$ cat src/rtl/memwb_nor_bridge_pkg.sv
// Shared definitions for the Wishbone-to-NOR bridge.
// Holds the NOR bus widths, the bridge FSM state encoding and the helper
// that sizes the optional WAIT timeout counter (MEMWB_NOR_TIMEOUT_EN).
package memwb_nor_bridge_pkg;

    localparam int unsigned NOR_ADDR_BITS = 24;
    localparam int unsigned NOR_DATA_BITS = 16;
    localparam int unsigned TMO_MIN_BITS  = 10;

    typedef enum logic [1:0] {
        ST_IDLE  = 2'd0,
        ST_ISSUE = 2'd1,
        ST_WAIT  = 2'd2,
        ST_RESP  = 2'd3
    } bridge_state_t;

    // Timeout counter width: wide enough for the limit, never below 10 bits.
    function automatic int unsigned tmo_bits(input int unsigned cyc);
        int unsigned need;
        need = $clog2(cyc + 1);
        return (need > TMO_MIN_BITS) ? need : TMO_MIN_BITS;
    endfunction

endpackage

$ cat src/rtl/memwb_nor_bridge_fsfifo.sv
// fsfifo: synchronous request queue for the bridge.
// Ports:
//   clk, rst          clock, asynchronous active-high reset (also used as flush)
//   push, push_data   write one entry (ignored when full and not popping)
//   pop, head         drop the head entry; head is the current head word
//   full, empty       occupancy flags
//   count             number of stored entries (0..DEPTH)
// DEPTH must be a power of two so the pointers wrap naturally.
module memwb_nor_bridge_fsfifo #(
    parameter int unsigned WIDTH = 8,
    parameter int unsigned DEPTH = 4
) (
    input  logic                     clk,
    input  logic                     rst,
    input  logic                     push,
    input  logic [WIDTH-1:0]         push_data,
    input  logic                     pop,
    output logic [WIDTH-1:0]         head,
    output logic                     full,
    output logic                     empty,
    output logic [$clog2(DEPTH):0]   count
);

    localparam int unsigned AW = $clog2(DEPTH);
    localparam int unsigned CW = AW + 1;

    logic [WIDTH-1:0] mem [DEPTH];
    logic [AW-1:0]    wr_ptr;
    logic [AW-1:0]    rd_ptr;
    logic             do_push;
    logic             do_pop;

    assign full    = (count == CW'(DEPTH));
    assign empty   = (count == '0);
    assign do_pop  = pop && !empty;
    // A pop frees the head slot this cycle, so a push at full still fits.
    assign do_push = push && (!full || do_pop);
    assign head    = mem[rd_ptr];

    // Pointer and occupancy tracking.
    always_ff @(posedge clk or posedge rst) begin
        if (rst) begin
            wr_ptr <= '0;
            rd_ptr <= '0;
            count  <= '0;
        end else begin
            if (do_push) wr_ptr <= wr_ptr + AW'(1);
            if (do_pop)  rd_ptr <= rd_ptr + AW'(1);
            count <= count + CW'(do_push) - CW'(do_pop);
        end
    end

    // Storage array; contents need no reset.
    always_ff @(posedge clk) begin
        if (do_push) mem[wr_ptr] <= push_data;
    end

endmodule

$ cat src/rtl/memwb_nor_bridge.sv
// memwb_nor_bridge: Wishbone-pipelined slave that queues requests from the
// QSPI control FSM and serialises them, one at a time, onto the NOR array
// controller, returning in-order ack/err with read data.
// Ports:
//   clk_i, reset_i                 clock, asynchronous active-high reset
//   wb_cyc_i/stb_i/we_i/adr_i/dat_i  Wishbone pipelined request
//   wb_stall_o (combinational), wb_ack_o, wb_err_o, wb_dat_o   Wishbone response
//   nor_req_o, nor_we_o, nor_adr_o, nor_dat_o   NOR operation (fields held until done)
//   nor_busy_i, nor_done_i, nor_dat_i           NOR controller status / read data
//   pending_o                      queued + in-flight request count (debug)
// Optional feature: define MEMWB_NOR_TIMEOUT_EN to bound WAIT to TIMEOUT_CYC
// cycles and answer an expired operation with wb_err_o.
module memwb_nor_bridge
    import memwb_nor_bridge_pkg::*;
#(
    parameter int unsigned ADDRBITS    = NOR_ADDR_BITS,
    parameter int unsigned DATABITS    = NOR_DATA_BITS,
    parameter int unsigned REQ_DEPTH   = 4,
    parameter int unsigned TIMEOUT_CYC = 1023
) (
    input  logic                        clk_i,
    input  logic                        reset_i,
    input  logic                        wb_cyc_i,
    input  logic                        wb_stb_i,
    input  logic                        wb_we_i,
    input  logic [ADDRBITS-1:0]         wb_adr_i,
    input  logic [DATABITS-1:0]         wb_dat_i,
    output logic                        wb_stall_o,
    output logic                        wb_ack_o,
    output logic                        wb_err_o,
    output logic [DATABITS-1:0]         wb_dat_o,
    output logic                        nor_req_o,
    output logic                        nor_we_o,
    output logic [ADDRBITS-1:0]         nor_adr_o,
    output logic [DATABITS-1:0]         nor_dat_o,
    input  logic                        nor_busy_i,
    input  logic                        nor_done_i,
    input  logic [DATABITS-1:0]         nor_dat_i,
    output logic [$clog2(REQ_DEPTH):0]  pending_o
);

    localparam int unsigned QW = 1 + ADDRBITS + DATABITS;
    localparam int unsigned CW = $clog2(REQ_DEPTH) + 1;

    // Elaboration-time sanity check of the configuration.
    if (REQ_DEPTH < 2 || (REQ_DEPTH & (REQ_DEPTH - 1)) != 0 || TIMEOUT_CYC == 0) begin : g_bad_cfg
        $error("memwb_nor_bridge: REQ_DEPTH must be a power of two >= 2 and TIMEOUT_CYC > 0");
    end

    bridge_state_t       state;
    bridge_state_t       next_state;

    logic                fifo_rst_c;
    logic                push_c;
    logic                pop_c;
    logic [QW-1:0]       q_head;
    logic                q_full;
    logic                q_empty;
    logic [CW-1:0]       q_count;

    logic                abort_q;
    logic                suppress_c;
    logic [DATABITS-1:0] rd_data_q;
    logic                done_c;

    logic                req_d;
    logic                ack_d;
    logic                err_d;
    logic [DATABITS-1:0] dat_d;

    logic                tmo_hit_c;
    logic                tmo_err_q;

    // Dropping wb_cyc_i flushes every unissued entry immediately.
    assign fifo_rst_c = reset_i || !wb_cyc_i;
    assign wb_stall_o = q_full || !wb_cyc_i;
    assign push_c     = wb_cyc_i && wb_stb_i && !wb_stall_o;
    assign pending_o  = q_count + CW'(state != ST_IDLE);

    // An operation seen with wb_cyc_i low is still completed on the NOR side
    // but answered silently.
    assign suppress_c = abort_q || !wb_cyc_i;

    // Completion counts in ISSUE as well as WAIT.
    assign done_c = nor_done_i && (state == ST_ISSUE || state == ST_WAIT);

    memwb_nor_bridge_fsfifo #(
        .WIDTH (QW),
        .DEPTH (REQ_DEPTH)
    ) u_fsfifo (
        .clk       (clk_i),
        .rst       (fifo_rst_c),
        .push      (push_c),
        .push_data ({wb_we_i, wb_adr_i, wb_dat_i}),
        .pop       (pop_c),
        .head      (q_head),
        .full      (q_full),
        .empty     (q_empty),
        .count     (q_count)
    );

`ifdef MEMWB_NOR_TIMEOUT_EN
    localparam int unsigned TMO_W = tmo_bits(TIMEOUT_CYC);

    logic [TMO_W-1:0] tmo_cnt;

    assign tmo_hit_c = (state == ST_WAIT) && !nor_done_i &&
                       (tmo_cnt == TMO_W'(TIMEOUT_CYC - 1));

    // WAIT cycle counter; cleared while issuing so it starts at 0 in WAIT.
    always_ff @(posedge clk_i or posedge reset_i) begin
        if (reset_i) begin
            tmo_cnt   <= '0;
            tmo_err_q <= 1'b0;
        end else if (state == ST_ISSUE) begin
            tmo_cnt   <= '0;
            tmo_err_q <= 1'b0;
        end else if (state == ST_WAIT) begin
            tmo_cnt <= tmo_cnt + TMO_W'(1);
            if (tmo_hit_c) tmo_err_q <= 1'b1;
        end
    end
`else
    assign tmo_hit_c = 1'b0;
    assign tmo_err_q = 1'b0;
`endif

    // State register.
    always_ff @(posedge clk_i or posedge reset_i) begin
        if (reset_i) state <= ST_IDLE;
        else         state <= next_state;
    end

    // Next state and next values of the registered outputs.
    always_comb begin
        next_state = state;
        pop_c      = 1'b0;
        req_d      = 1'b0;
        ack_d      = 1'b0;
        err_d      = 1'b0;
        dat_d      = '0;
        case (state)
            ST_IDLE: begin
                if (!q_empty && !nor_busy_i) begin
                    pop_c      = 1'b1;
                    next_state = ST_ISSUE;
                end
            end
            ST_ISSUE: begin
                req_d      = 1'b1;
                next_state = nor_done_i ? ST_RESP : ST_WAIT;
            end
            ST_WAIT: begin
                if (nor_done_i || tmo_hit_c) next_state = ST_RESP;
            end
            ST_RESP: begin
                next_state = ST_IDLE;
                if (!suppress_c) begin
                    if (tmo_err_q) begin
                        err_d = 1'b1;
                    end else begin
                        ack_d = 1'b1;
                        dat_d = rd_data_q;
                    end
                end
            end
            default: next_state = ST_IDLE;
        endcase
    end

    // Operation registers, response registers and abort tracking.
    always_ff @(posedge clk_i or posedge reset_i) begin
        if (reset_i) begin
            nor_req_o <= 1'b0;
            nor_we_o  <= 1'b0;
            nor_adr_o <= '0;
            nor_dat_o <= '0;
            wb_ack_o  <= 1'b0;
            wb_err_o  <= 1'b0;
            wb_dat_o  <= '0;
            rd_data_q <= '0;
            abort_q   <= 1'b0;
        end else begin
            nor_req_o <= req_d;
            wb_ack_o  <= ack_d;
            wb_err_o  <= err_d;
            wb_dat_o  <= dat_d;
            if (pop_c) {nor_we_o, nor_adr_o, nor_dat_o} <= q_head;
            if (done_c) rd_data_q <= nor_we_o ? '0 : nor_dat_i;
            if (next_state == ST_IDLE)                 abort_q <= 1'b0;
            else if (!wb_cyc_i && state != ST_IDLE)    abort_q <= 1'b1;
        end
    end

endmodule

$ cat config.mk
export PLATFORM = ihp-sg13g2
export DESIGN_NAME = memwb_nor_bridge
export DESIGN_NICKNAME = d
export VERILOG_FILES = /design/src/rtl/memwb_nor_bridge_pkg.sv /design/src/rtl/memwb_nor_bridge_fsfifo.sv /design/src/rtl/memwb_nor_bridge.sv
export SDC_FILE = /design/constraint.sdc
export NUM_CORES = 1
export LEC_CHECK = 0
export BUFFER_PORTS_ARGS = -buffer_cell sg13g2_buf_4
export CAP_MARGIN = 25
export CORE_MARGIN = 25
export CORE_UTILIZATION = 48
export DETAILED_ROUTE_END_ITERATION = 8
export GPL_ROUTABILITY_DRIVEN = 1
export PLACE_DENSITY = 0.7
export RECOVER_POWER = 50
export SLEW_MARGIN = 20
export SYNTH_ARGS = -nofsm -noshare
export SYNTH_HDL_FRONTEND = slang
export SYNTH_SLANG_ARGS = --single-unit
export TNS_END_PERCENT = 30
$ cat constraint.sdc
create_clock -name clk_i -period 3.64 [get_ports clk_i]
set_input_delay 0.364 -clock clk_i [delete_from_list [all_inputs] [get_ports clk_i]]
set_output_delay 0.364 -clock clk_i [all_outputs]
set_load 0.05 [all_outputs]
* Yosys cells after proc, flatten, opt, wreduce, memory -nomap -nowiden *
Memories as Yosys holds them, arrays and structs flattened. A register that Yosys moved wholly into a read port is not among the register bits.
Index checks and enable logic that the tools add are counted.

word-level totals
  register bits after elaboration = 44
  bits in writable memories = 164
  input port bits = 63
  memories kept = 1

memories
  name          depth  bits a word  rd ports  clocked after Yosys merged registers in  wr ports  RTL line                       text
  u_fsfifo.mem  4      41           1         1                                        1         memwb_nor_bridge_fsfifo.sv:27  logic [WIDTH-1:0] mem [DEPTH];

cells by class
  add/sub/neg operators = 5
  equal/unequal tests = 4
  muxes and demuxes = 16
  reductions and logical operators = 22

operators by type and width
  kind                                                             count
  16-bit two-way mux                                               3
  1-bit two-way mux                                                10
  2-bit one-hot mux with 4 select lines                            1
  1-bit logical AND                                                7
  3-bit by 1-bit adder with 3-bit output                           2
  1-bit logical NOT                                                5
  1-bit logical OR                                                 5
  2-bit by 1-bit adder with 2-bit output, second input constant    2
  2-bit == test, second input constant                             2
  2-bit logical NOT                                                2
  2-bit two-way mux                                                2
  2-bit nonzero test                                               2
  3-bit == test, second input constant                             1
  3-bit logical NOT                                                1
  3-bit by 1-bit subtractor with 3-bit output                      1
  2-bit by 1-bit == test with 1-bit output, second input constant  1

* Depth between registers and ports, before layout *
Gate-level depths: netlist (run 1).

  depth in word-level cells = 10
  mapped depth = 7
  mapped depth without buffers = 4

* Cells and area by module *
Synthesis (run 1) repeated with hierarchy kept, for this count alone.

unflattened totals
  cells, all modules = 654
  area, all modules = 19,664.5 sq um

modules (own cells, without submodules)
  module                   times used  cells each  area an instance (sq um)
  memwb_nor_bridge_fsfifo  1           452         13,960.0
  memwb_nor_bridge         1           202         5,704.5

* Worst setup path before layout (run 1) *
No wires, ideal clock.

  path type = register -> output
  start = register state[0]
  end = output port pending_o[2]
  arrival time = 0.872 ns
  setup slack = 2.404 ns
  stages on the path, launching flop included = 6
  cells stage by stage = dfrbpq_1 buf_2 or2_1 buf_1 nand3_1 xnor2_1

on the way
  cells in the longest elaborated chain, start to end = 2

ends and longest elaborated chain
  element                                 RTL line                 text
  from (decl)                             memwb_nor_bridge.sv:50   bridge_state_t state;
  from (signal assigned)                  memwb_nor_bridge.sv:131  else state <= next_state;
  2-bit nonzero test                      memwb_nor_bridge.sv:78   assign pending_o = q_count + CW'(state != ST_IDLE);
  3-bit by 1-bit adder with 3-bit output  memwb_nor_bridge.sv:78
  to (decl)                               memwb_nor_bridge.sv:39   output logic [$clog2(REQ_DEPTH):0] pending_o

No other way between the ends.

* Final worst setup path (run 1) *
  start = register u_fsfifo.count[0]
  end = memory u_fsfifo.mem[1][39] (netlist name)

on the way
  cells in the longest elaborated chain, start to end = 10
  elaborated cells on any way between the ends = 15
  classes of those cells = eq/ne: 1; mux: 4; reduce/logical: 10

ends and longest elaborated chain
  element                                      RTL line                                                text
  from (decl)                                  memwb_nor_bridge_fsfifo.sv:21                           output logic [$clog2(DEPTH):0] count
  from (signal assigned)                       memwb_nor_bridge_fsfifo.sv:49                           count <= count + CW'(do_push) - CW'(do_pop);
  3-bit logical NOT                            memwb_nor_bridge_fsfifo.sv:34                           assign empty = (count == '0);
  1-bit logical NOT                            memwb_nor_bridge_fsfifo.sv:35, memwb_nor_bridge.sv:144
  1-bit logical AND                            memwb_nor_bridge.sv:144                                 if (!q_empty && !nor_busy_i) begin
  1-bit two-way mux                            memwb_nor_bridge.sv:144
  1-bit two-way mux                            memwb_nor_bridge.sv:142                                 case (state)
  1-bit logical AND                            memwb_nor_bridge_fsfifo.sv:35                           assign do_pop = pop && !empty;
  1-bit logical OR                             memwb_nor_bridge_fsfifo.sv:37                           assign do_push = push && (!full || do_pop);
  1-bit logical AND (*)                        memwb_nor_bridge_fsfifo.sv:37
  1-bit two-way mux (*)                        memwb_nor_bridge_fsfifo.sv:55                           if (do_push) mem[wr_ptr] <= push_data;
  1-bit two-way mux (implied by the code) (*)  memwb_nor_bridge_fsfifo.sv:55
  to (decl)                                    memwb_nor_bridge_fsfifo.sv:27

Every way passes the cells marked *; elsewhere a longest branch is shown, timed or not.

==> summary.txt, run 1 <==
Timing
  • Fin worst setup slack: between 1500 and 2000 ps
  • Max Slew Vio Count: 0
  • Slew @ Worst Pin: between 400 and 500 ps
  • Worst slew margin: around 83%
  • Setup_tns: 0 ps
  • Max-fanout violation count: 0
  • Max frequency: 546 MHz
  • Clock Skew: between 7 and 8 ps
  • Worst hold slack: between 200 and 300 ps
  • RSZ-0062 raised after global routing: false
  • Fin crit share: approximately half
  • Crit path time final: 1830 ps
  • # setup viols final: 0
  • Final Hold Viols: 0

Synth
  • Compound-Gate Fraction of Synth Area: 1.38%
  • Post-synth cell types: 33
  • YS warnings: 1
  • Mux contribution to synthesized area: a little over a quarter
  • Register area share after synthesis: slightly above 60%
  • Largest family of logic cells by synthesized area: multiplexers
  • Mean Syn Cell Area: 29.4 sq um
  • Post-synthesis cell count: 670
  • Synthesized cell area: 19,700 sq um
  • Register bit total from synthesis: roughly 250
  • XOR/XNOR Fraction of Synth Area: less than 1%
  • Main flop type after synthesis: dfrbpq_1
  • Simple-Gate Fraction of Synth Area: 3.57%

GRT
  • Tot GR Track Use: under 10%
  • Initial antenna violation count: 0
  • Total grt overflow: 0
  • First-pass GRT wire length: just under 50,000 microns
  • Largest net degree at the start of global routing: 9
  • Vias in the first global route: about 6,600

Clock network
  • Clk slew on worst S/H paths: about 20 ps
  • Clock Latency Late Sink: between 200 and 300 ps
  • Max Buffers Root-to-Sink: 3
  • Num Clock Sinks: roughly 250
  • # Post-CTS Setup Buffers: 0
  • CTS Hold Buffers Added: 0
  • CTS H-tree lvls: 3
  • Post-CTS sizing: 0
  • Root Driver: buf_8
  • CTS tree: built
  • Total CTS buffers: between 40 and 50

Floorplanning
  • Cell Rows: 53
  • Initial core utilization: between 40% and 50%
  • Die H: roughly 250 microns
  • Top Ports: between 100 and 150
  • Die area: between 60,000 and 70,000 sq um
  • CORE AREA: just over 40,000 sq um
  • Die X: 253 microns
  • Tap Count: 0

Critical path
  • WP data required: around 3800 ps
  • Kind of critical path: reg2reg
  • CP Capture Type: flip-flop
  • Worst Setup SP: u_fsfifo.count[0]
  • Crit path capture: u_fsfifo.mem[1][39]
  • Crit-path max FO: 8
  • Reg2reg path depth: 7
  • Reg2reg start: u_fsfifo.count[0]
  • Crit Reg-Reg Endpoint: u_fsfifo.mem[1][39]
  • Arrival @ worst endpoint: 2000 ps
  • Reg2Reg Setup Slack: ~1800 ps
  • Critical Path Source Type: flip-flop

Routing
  • Number of DRC markers in iteration 0: roughly 250
  • Metal2 wire length: between 15,000 and 20,000 microns
  • # DRC: 0
  • Vias/cell: 5.62
  • DR WL/cell: 30.7 microns
  • Post-Route WL: around 31,000 microns
  • WL Metal4: ~130 microns
  • WL Metal3: between 10,000 and 15,000 microns
  • Detail Route Antenna Nets: 0
  • Vias: 5,685
  • Drt first pass iters: 4

Finish
  • Register area: roughly 12,000 sq um
  • Multi-input gate area: 6370 sq um
  • Layout fillers: 1,953
  • Synth-to-Final Area Change: 18.5%
  • ANT cells: 0
  • Final core area utilization: ~58%
  • Commonest non-fill, non-tap cells in the layout: 249 x dfrbpq_1, 205 x mux2_1, 164 x tiehi
  • Share of layout cells above drive strength 1: around 11%
  • Commonest non-fill, non-tap cell in the layout: dfrbpq_1
  • Fin nets: around 1,100

Place
  • Dpl hpwl: approximately 24,000 microns
  • Port Buf Inserts: 125
  • Pre-CTS WS: approximately 1700 ps
  • Placer Congestion: about 0.51

Pwr
  • Worst VDD drop: roughly 5.1 mV
  • Leak: about 1.3 uW
  • Pwr Density: 467 nW/um^2

Run status
  • Outcome: finished clean

Worst hold path
  • Type of the most critical hold path: in2reg

Job
  • MaxCap Viol Count: 0
report_power, final:
group	total, uW	internal (uW)	switching (uW)
registers	5890	5460	436
clock network	2270	1500	775
logic	2740	1490	1250
registers in the layout (all words and copies together), names as in the netlist:
| register | flops |
|---|---|
| nor_adr_o | 24 |
| state | 2 |
| nor_dat_o | 16 |
| abort_q | 1 |
| nor_req_o | 1 |
| wb_ack_o | 1 |
| u_fsfifo.mem | 164 |
| rd_data_q | 16 |
| u_fsfifo.rd_ptr | 2 |
| u_fsfifo.count | 3 |
| wb_dat_o | 16 |
| nor_we_o | 1 |
| u_fsfifo.wr_ptr | 2 |
metrics by stage:
stage | instance area, sq um | std cells | total power (uW)
finish | 23400 | 1012 | 10900
global route | 23400 | 1012 | 11400
CTS | 23800 | 1012 | 11200
detailed placement | 22100 | 969 | 8900
global placement | 22100 | 969 | 8850
floorplan | 20900 | 833 | 8160
worst min path at each step:
stage	cells past startpoint	end	startpoint
global placement	1	wb_dat_o[14]	rd_data_q[14]
CTS	3	rd_data_q[3]	nor_dat_i[3]
finish	3	rd_data_q[3]	nor_dat_i[3]
global route	3	rd_data_q[3]	nor_dat_i[3]
detailed placement	1	wb_dat_o[0]	rd_data_q[0]
floorplan	1	wb_dat_o[0]	rd_data_q[0]
final cells by class:
| cell class | instances | area share, % |
|---|---|---|
| Clock buffer | 42 | 7.32 |
| Clock inverter | 1 | 0.0233 |
| Inverter | 5 | 0.117 |
| Multi-Input combinational cell | 361 | 27.3 |
| Sequential cell | 249 | 52.2 |
| Tie cell | 165 | 5.13 |
| Timing Repair Buffer | 189 | 7.93 |
kinds of logic (layout without fill, tap and decap cells):
group                     count (synthesis)  count (layout)
buffers and inverters                    58             237
other                                     2             165
and+or+nand+nor                          79              79
xor gates and xnor gates                  9               9
DFF                                     249             249
AOI/OAI and AO/OA                        27              27
muxes                                   246             246
Yosys cell counts (2+ instances only):
library cell	n	area, sq um
dfrbpq_1	249	12200
mux2_1	205	3720
mux4_1	41	1560
nand2_1	24	174
o21ai_1	19	172
and2_1	17	154
nand2b_1	17	154
buf_1	13	94.3
buf_16	12	544
buf_2	12	109
buf_8	12	283
xnor2_1	6	87.1
inv_1	5	27.2
buf_4	4	58.1
nand3_1	4	36.3
a21oi_1	3	27.2
a221oi_1	3	43.5
nand3b_1	3	38.1
nor2_1	3	21.8
xor2_1	3	43.5
a21oi_2	2	29.0
nor2b_1	2	18.1
layer usage:
metal   vias to the layer above  track usage, %  share of wire (%)
Metal3                       20            11.1                 48
Metal1                     3168               -                  -
Metal2                     2497            15.3                 52
Metal4                        0               0               0.42
Metal5                        -               0                  0
critical path, stage by stage (launching register included):
cell and delay [ps]:
dfrbpq_1 240, nor2_1 100, a21oi_1 250, nand3b_1 320
buf_1 200, buf_1 200, buf_1 230, mux2_1 180
No activity file was read; power rests on OpenSTA's default activity.
==> run 2: changes to the inputs <==
--- a/config.mk
+++ b/config.mk
@@ -5,13 +5,14 @@
 export SDC_FILE = /design/constraint.sdc
 export NUM_CORES = 1
 export LEC_CHECK = 0
+export ABC_AREA = 1
 export BUFFER_PORTS_ARGS = -buffer_cell sg13g2_buf_4
 export CAP_MARGIN = 25
 export CORE_MARGIN = 25
 export CORE_UTILIZATION = 48
 export DETAILED_ROUTE_END_ITERATION = 8
 export GPL_ROUTABILITY_DRIVEN = 1
-export PLACE_DENSITY = 0.7
+export PLACE_DENSITY = 0.72
 export RECOVER_POWER = 50
 export SLEW_MARGIN = 20
 export SYNTH_ARGS = -nofsm -noshare
==> constraint.sdc (replaced) <==
create_clock -name clk_i -period 1.6 [get_ports clk_i]
set_input_delay 0.16 -clock clk_i [delete_from_list [all_inputs] [get_ports clk_i]]
set_output_delay 0.16 -clock clk_i [all_outputs]
set_load 0.05 [all_outputs]
==> run 2 against run 1 <==
  * Sequential power up 120%
  * Critical path depth up 3
  * Cell count up 49%
  * Clock-buffer cell count unchanged
  * Critical endpoint is now u_fsfifo.mem[1][33]
  * First-iteration DRC count up 51%
  * Global-route usage up 0.73 points
  * Critical path type unchanged
==> summary.txt, run 2 <==
Timing
  • Worst slew margin: 79.9%
  • Max-fanout violation count: 0
  • Clock Skew: about 3.6 ps
  • Slew @ Worst Pin: 504 ps
  • # setup viols final: 0
  • Max frequency: 706 MHz
  • Final Hold Viols: 0
  • Setup_tns: 0 ps
  • Fin crit share: approximately nine tenths
  • Max Slew Vio Count: 0
  • Crit path time final: 1420 ps
  • RSZ-0062 raised after global routing: false

Synth
  • Post-synth cell types: 25
  • Mean Syn Cell Area: between 15 and 20 sq um
  • YS warnings: 1
  • Register bit total from synthesis: between 200 and 250
  • Yosys top cell by area: dfrbpq_1
  • Post-synthesis cell count: around 1,100
  • Synthesized cell area: around 20,000 sq um
  • Post-synth top cells: 305 x o21ai_1, 249 x dfrbpq_1, 114 x nand2_1, 113 x inv_1, 64 x nand2_2
  • Main flop type after synthesis: dfrbpq_1
  • Synth top area share: between 50 and 60%
  • Most frequent cell after synthesis: o21ai_1
  • Largest cells by area after synthesis: dfrbpq_1 59%, o21ai_1 13%, nand2_1 4.0%
  • Register area share after synthesis: between 50% and 60%

Floorplanning
  • Tap Count: 0
  • Initial core utilization: around 49%
  • Cell Rows: 54
  • Die X: ~260 microns
  • Die area: around 66,000 sq um
  • Die H: ~260 microns
  • Top Ports: ~130
  • CORE AREA: between 40,000 and 50,000 sq um

Job
  • MaxCap Viol Count: 0

Routing
  • Vias: a little over 8,000
  • Post-Route WL: around 36,000 microns
  • Vias/cell: around 5.4
  • # DRC: 0
  • Number of DRC markers in iteration 0: 380
  • Drt first pass iters: 5
  • DR WL/cell: about 24 microns
  • Detail Route Antenna Nets: 0

Finish
  • Synth-to-Final Area Change: 19.5%
  • Register area: around 12,000 sq um
  • Share of layout cells above drive strength 1: around an eighth
  • Largest regs: u_fsfifo.mem: 164 flops, nor_adr_o: 24 flops
  • Commonest non-fill, non-tap cells in the layout: 305 x o21ai_1, 249 x dfrbpq_1, 184 x buf_1
  • ANT cells: 0
  • Multi-input gate area: around 6300 sq um
  • Layout fillers: ~2,200
  • Max reg flops: roughly 160
  • Biggest register: u_fsfifo.mem
  • Commonest non-fill, non-tap cell in the layout: o21ai_1
  • Fin nets: approximately 1,600

GRT
  • Vias in the first global route: around 8,500
  • First-pass GRT wire length: roughly 56,000 microns
  • Tot GR Track Use: under 10%
  • Total grt overflow: 0
  • Initial antenna violation count: 0
  • Largest net degree at the start of global routing: 9

Critical path
  • Kind of critical path: reg2reg
  • Reg2Reg Setup Slack: between 150 and 200 ps
  • Crit-path max FO: 8
  • CP Capture Type: flip-flop
  • Critical Path Source Type: flip-flop
  • WP data required: about 1800 ps
  • Arrival @ worst endpoint: approximately 1600 ps

Clock network
  • CTS H-tree lvls: 3
  • Root Driver: buf_8
  • CTS tree: built
  • # Post-CTS Setup Buffers: 0
  • Clk slew on worst S/H paths: ~20 ps
  • Post-CTS sizing: 0
  • Num Clock Sinks: about 250
  • Clock Latency Late Sink: ~290 ps
  • Total CTS buffers: between 40 and 50
  • Max Buffers Root-to-Sink: 3
  • CTS Hold Buffers Added: 0

Place
  • Port Buf Inserts: between 100 and 150
  • Placer Congestion: 0.543
  • Dpl hpwl: around 28,000 microns

Pwr
  • Worst VDD drop: 24.6 mV
  • Leak: 1.25 uW
  • Total power: between 20,000 and 25,000 uW
  • Pwr Density: around 1000 nW/um^2

Run status
  • Outcome: finished clean

Worst hold path
  • Type of the most critical hold path: in2reg
==> run 2: final cells by class <==
cell class                 instances  area share [%]
tie                              165            4.88
timing repair buffer             265            10.1
sequential                       249            49.7
clock buffer                      42            6.97
inverter                         115            2.55
clock inverter                     1          0.0222
multi-input combinational        670            25.7
==> run 2: worst paths after layout <==
| path | from | endpoint | cells after the start |
|---|---|---|---|
| max | u_fsfifo.count[1] | u_fsfifo.mem[1][33] | 10 |
| min | wb_cyc_i | wb_ack_o | 3 |
| max reg2reg | u_fsfifo.count[1] | u_fsfifo.mem[1][33] | 10 |
| min reg2reg | rd_data_q[13] | wb_dat_o[13] | 2 |
| max in group asynchronous | reset_i | nor_dat_o[11] | 4 |
| min in group asynchronous | reset_i | rd_data_q[0] | 2 |
==> run 2: worst max-delay path, stage by stage (launching register included) <==
cell	delay, ps
dfrbpq_1	230
nor2_1	80
a21oi_2	90
nand2_2	100
nor2_2	120
nand2_2	130
buf_4	130
buf_2	100
buf_1	140
buf_1	100
o21ai_1	70
==> run 2: routing by layer <==
metal | vias to the layer above | share of wire [%] | wire (microns) | global-route usage, %
Metal1 | 4470 | - | - | -
Metal2 | 3588 | 52 | 18800 | 17.7
Metal3 | 130 | 45 | 16200 | 11.6
Metal5 | - | 0 | 0 | 0
Metal4 | 0 | 2.5 | 912 | 0.179
==> run 2: logic make-up after synthesis <==
kind of cell | count (synthesis) | synth area share [%]
DFF | 249 | 59.5
muxes | 40 | 3.54
and+or+nand+nor | 270 | 11.0
other | 2 | 0.0708
xor gates and xnor gates | 10 | 0.708
AOI/OAI and AO/OA | 350 | 15.5
buffers and inverters | 189 | 9.68
==> run 2: power by group <==
part | total, uW | internal (uW) | switching [uW]
combinational | 6330 | 2280 | 4060
sequential | 13100 | 12200 | 962
clock | 5160 | 3410 | 1750
total | 24600 | 17800 | 6770
==> run 2: metrics by stage <==
stage	std cells	cell area [sq um]	setup WS [ps]	hold slack (ps)	utilization [%]
2_1_floorplan	1273	21700	554	256	-
3_3_place_gp	1463	23300	313	262	55.4
4_1_cts	1507	25000	193	18.7	59.5
3_5_place_dp	1464	23300	205	265	55.4
5_1_grt	1507	24500	32.3	16.5	58.3
6_report	1507	24500	183	43.7	58.3
==> run 3: changes to the inputs <==
--- a/config.mk
+++ b/config.mk
@@ -7,13 +7,11 @@
 export LEC_CHECK = 0
 export ABC_AREA = 1
 export BUFFER_PORTS_ARGS = -buffer_cell sg13g2_buf_4
-export CAP_MARGIN = 25
 export CORE_MARGIN = 25
 export CORE_UTILIZATION = 48
 export DETAILED_ROUTE_END_ITERATION = 8
-export GPL_ROUTABILITY_DRIVEN = 1
+export GPL_ROUTABILITY_DRIVEN = 0
 export PLACE_DENSITY = 0.72
-export RECOVER_POWER = 50
 export SLEW_MARGIN = 20
 export SYNTH_ARGS = -nofsm -noshare
 export SYNTH_HDL_FRONTEND = slang
==> run 3 against run 2 <==
  * Clock-buffer cell count unchanged
  * Register-to-register slack about the same
  * Clock power about the same
  * Die area unchanged
  * Final area up 1.9%
  * Maximum frequency up 0.34%
  * Non-clock buffer count unchanged
  * Worst setup slack better by 4.8 ps
  * Largest power group unchanged
  * Combinational power up 6.0%
  * Global-route usage unchanged
  * Wire length up 0.16%
==> summary.txt, run 3 (same netlist as run 2, synthesis figures left out) <==
Critical path
  • Critical path's slowest cell: dfrbpq_1
  • Arrival @ worst endpoint: about 1600 ps
  • Instance count on the critical path: 10
  • Kind of critical path: reg2reg
  • CP Capture Type: flip-flop
  • Buf/Inv on CP: 4
  • Crit Reg-Reg Endpoint: u_fsfifo.mem[1][33]
  • Crit path max-delay family: buffers and inverters
  • Worst Setup SP: u_fsfifo.count[1]
  • WP data required: between 1500 and 2000 ps
  • Reg2reg path depth: 10
  • Crit path capture: u_fsfifo.mem[1][33]
  • Crit-path max FO: 8
  • Critical Path Source Type: flip-flop
  • CP peak stage delay: 240 ps
  • Reg2Reg Setup Slack: 190 ps
  • Crit-path cells: nor2_2 > a21oi_2 > nand2_2 > nor2_2 > nand2_2 > buf_4 > buf_2 > buf_1 > buf_1 > o21ai_1
  • Reg2reg start: u_fsfifo.count[1]

Pwr
  • Worst VDD drop: around 25 mV
  • Leak: approximately 1.2 uW
  • Pwr Density: roughly 1000 nW/um^2

Floorplanning
  • Initial core utilization: 48.8%
  • Die H: 257 microns
  • CORE AREA: roughly 42,000 sq um
  • Tap Count: 0
  • Die area: about 66,000 sq um
  • Cell Rows: 54
  • Die X: 257 microns
  • Top Ports: 127

Routing
  • Detail Route Antenna Nets: 0
  • Post-Route WL: about 36,000 microns
  • Vias/cell: 5.42
  • Vias: between 8,000 and 9,000
  • # DRC: 0
  • Number of DRC markers in iteration 0: between 300 and 400
  • Metal2 wire length: approximately 19,000 microns
  • WL Metal4: ~830 microns
  • Drt first pass iters: 4
  • WL Metal3: about 16,000 microns
  • DR WL/cell: approximately 24 microns

Clock network
  • Root Driver: buf_8
  • CTS Hold Buffers Added: 0
  • CTS H-tree lvls: 3
  • CTS tree: built
  • # Post-CTS Setup Buffers: 0
  • Clk slew on worst S/H paths: 20 ps
  • Post-CTS sizing: 0
  • Num Clock Sinks: between 200 and 250
  • Clock Latency Late Sink: around 290 ps
  • Max Buffers Root-to-Sink: 3
  • Total CTS buffers: 41

Finish
  • Final core area utilization: 59.5%
  • Synth-to-Final Area Change: 21.8%
  • Layout fillers: roughly 2,100
  • Max reg flops: about 160
  • ANT cells: 0
  • Commonest non-fill, non-tap cells in the layout: 305 x o21ai_1, 249 x dfrbpq_1, 164 x tiehi
  • Share of layout cells above drive strength 1: ~17%
  • Largest regs: u_fsfifo.mem: 164 flops, nor_adr_o: 24 flops
  • Fin nets: about 1,600
  • Commonest non-fill, non-tap cell in the layout: o21ai_1
  • Biggest register: u_fsfifo.mem

Timing
  • Max-fanout violation count: 0
  • # setup viols final: 0
  • Setup_tns: 0 ps
  • Fin worst setup slack: 188 ps
  • Worst slew margin: ~80%
  • Slew @ Worst Pin: about 500 ps
  • RSZ-0062 raised after global routing: false
  • Clock Skew: between 4 and 5 ps
  • Max Slew Vio Count: 0
  • Crit path time final: between 1000 and 1500 ps
  • Final Hold Viols: 0
  • Max frequency: 708 MHz
  • Fin crit share: slightly below 90%

GRT
  • First-pass GRT wire length: 56,000 microns
  • Tot GR Track Use: under 10%
  • Largest net degree at the start of global routing: 9
  • Initial antenna violation count: 0
  • Vias in the first global route: roughly 8,500
  • Total grt overflow: 0

Place
  • Pre-CTS WS: 205 ps
  • Dpl hpwl: about 28,000 microns
  • Port Buf Inserts: around 130

Run status
  • Outcome: finished clean

Worst hold path
  • Type of the most critical hold path: in2reg

Job
  • MaxCap Viol Count: 0
[run 3: cell types whose count changed in the layout (fill, tap and decap cells not counted), moves of 3 or more]
cell	change
buf_1	-66
buf_4	+64
inv_1	-3
inv_2	+3
buf_2	+3
[run 3: metal layers]
layer   part of all wire (%)  GRT usage, %  up-vias
Metal4                   2.3         0.179        0
Metal1                     -             -     4470
Metal2                    53          17.7     3572
Metal3                    45          11.6      128
Metal5                     0             0        -
[run 3: worst min-delay path by stage]
| stage | startpoint | endpoint | slack (ps) | cells past startpoint |
|---|---|---|---|---|
| 5_1_grt | wb_cyc_i | wb_ack_o | 20 | 3 |
| 4_1_cts | wb_cyc_i | wb_ack_o | 20 | 3 |
| 3_3_place_gp | rd_data_q[15] | wb_dat_o[15] | 260 | 2 |
| 3_5_place_dp | rd_data_q[6] | wb_dat_o[6] | 260 | 2 |
| 6_report | wb_cyc_i | wb_ack_o | 40 | 3 |
| 2_1_floorplan | rd_data_q[0] | wb_dat_o[0] | 260 | 2 |
[run 3: through the flow]
step | hold slack [ps] | instances | power [uW] | instance area (sq um)
2_1_floorplan | 256 | 1273 | 17900 | 21700
3_3_place_gp | 262 | 1463 | 19700 | 23300
3_5_place_dp | 265 | 1464 | 19900 | 23300
4_1_cts | 18.7 | 1507 | 25200 | 25000
5_1_grt | 16.5 | 1507 | 26300 | 25000
6_report | 42.3 | 1507 | 25000 | 25000
[run 3: layout make-up]
class / instances / area, sq um / share of cell area (%)
flip-flops and latches: 249 / 12200 / 48.8
clock buffers: 42 / 1710 / 6.84
multi-input cells: 670 / 6310 / 25.3
clock inverters: 1 / 5.44 / 0.0218
repair buffers: 265 / 2940 / 11.7
inverters: 115 / 631 / 2.53
tie cells: 165 / 1200 / 4.79
[run 3: power by group]
part	total, uW	internal, uW	switching, uW
sequential	13100	12200	995
clock	5160	3410	1750
combinational	6710	2650	4060
[run 3: worst min-delay path, stage by stage]
cell and delay (ps):
buf_4 60, nand2_1 40, nor2_1 40
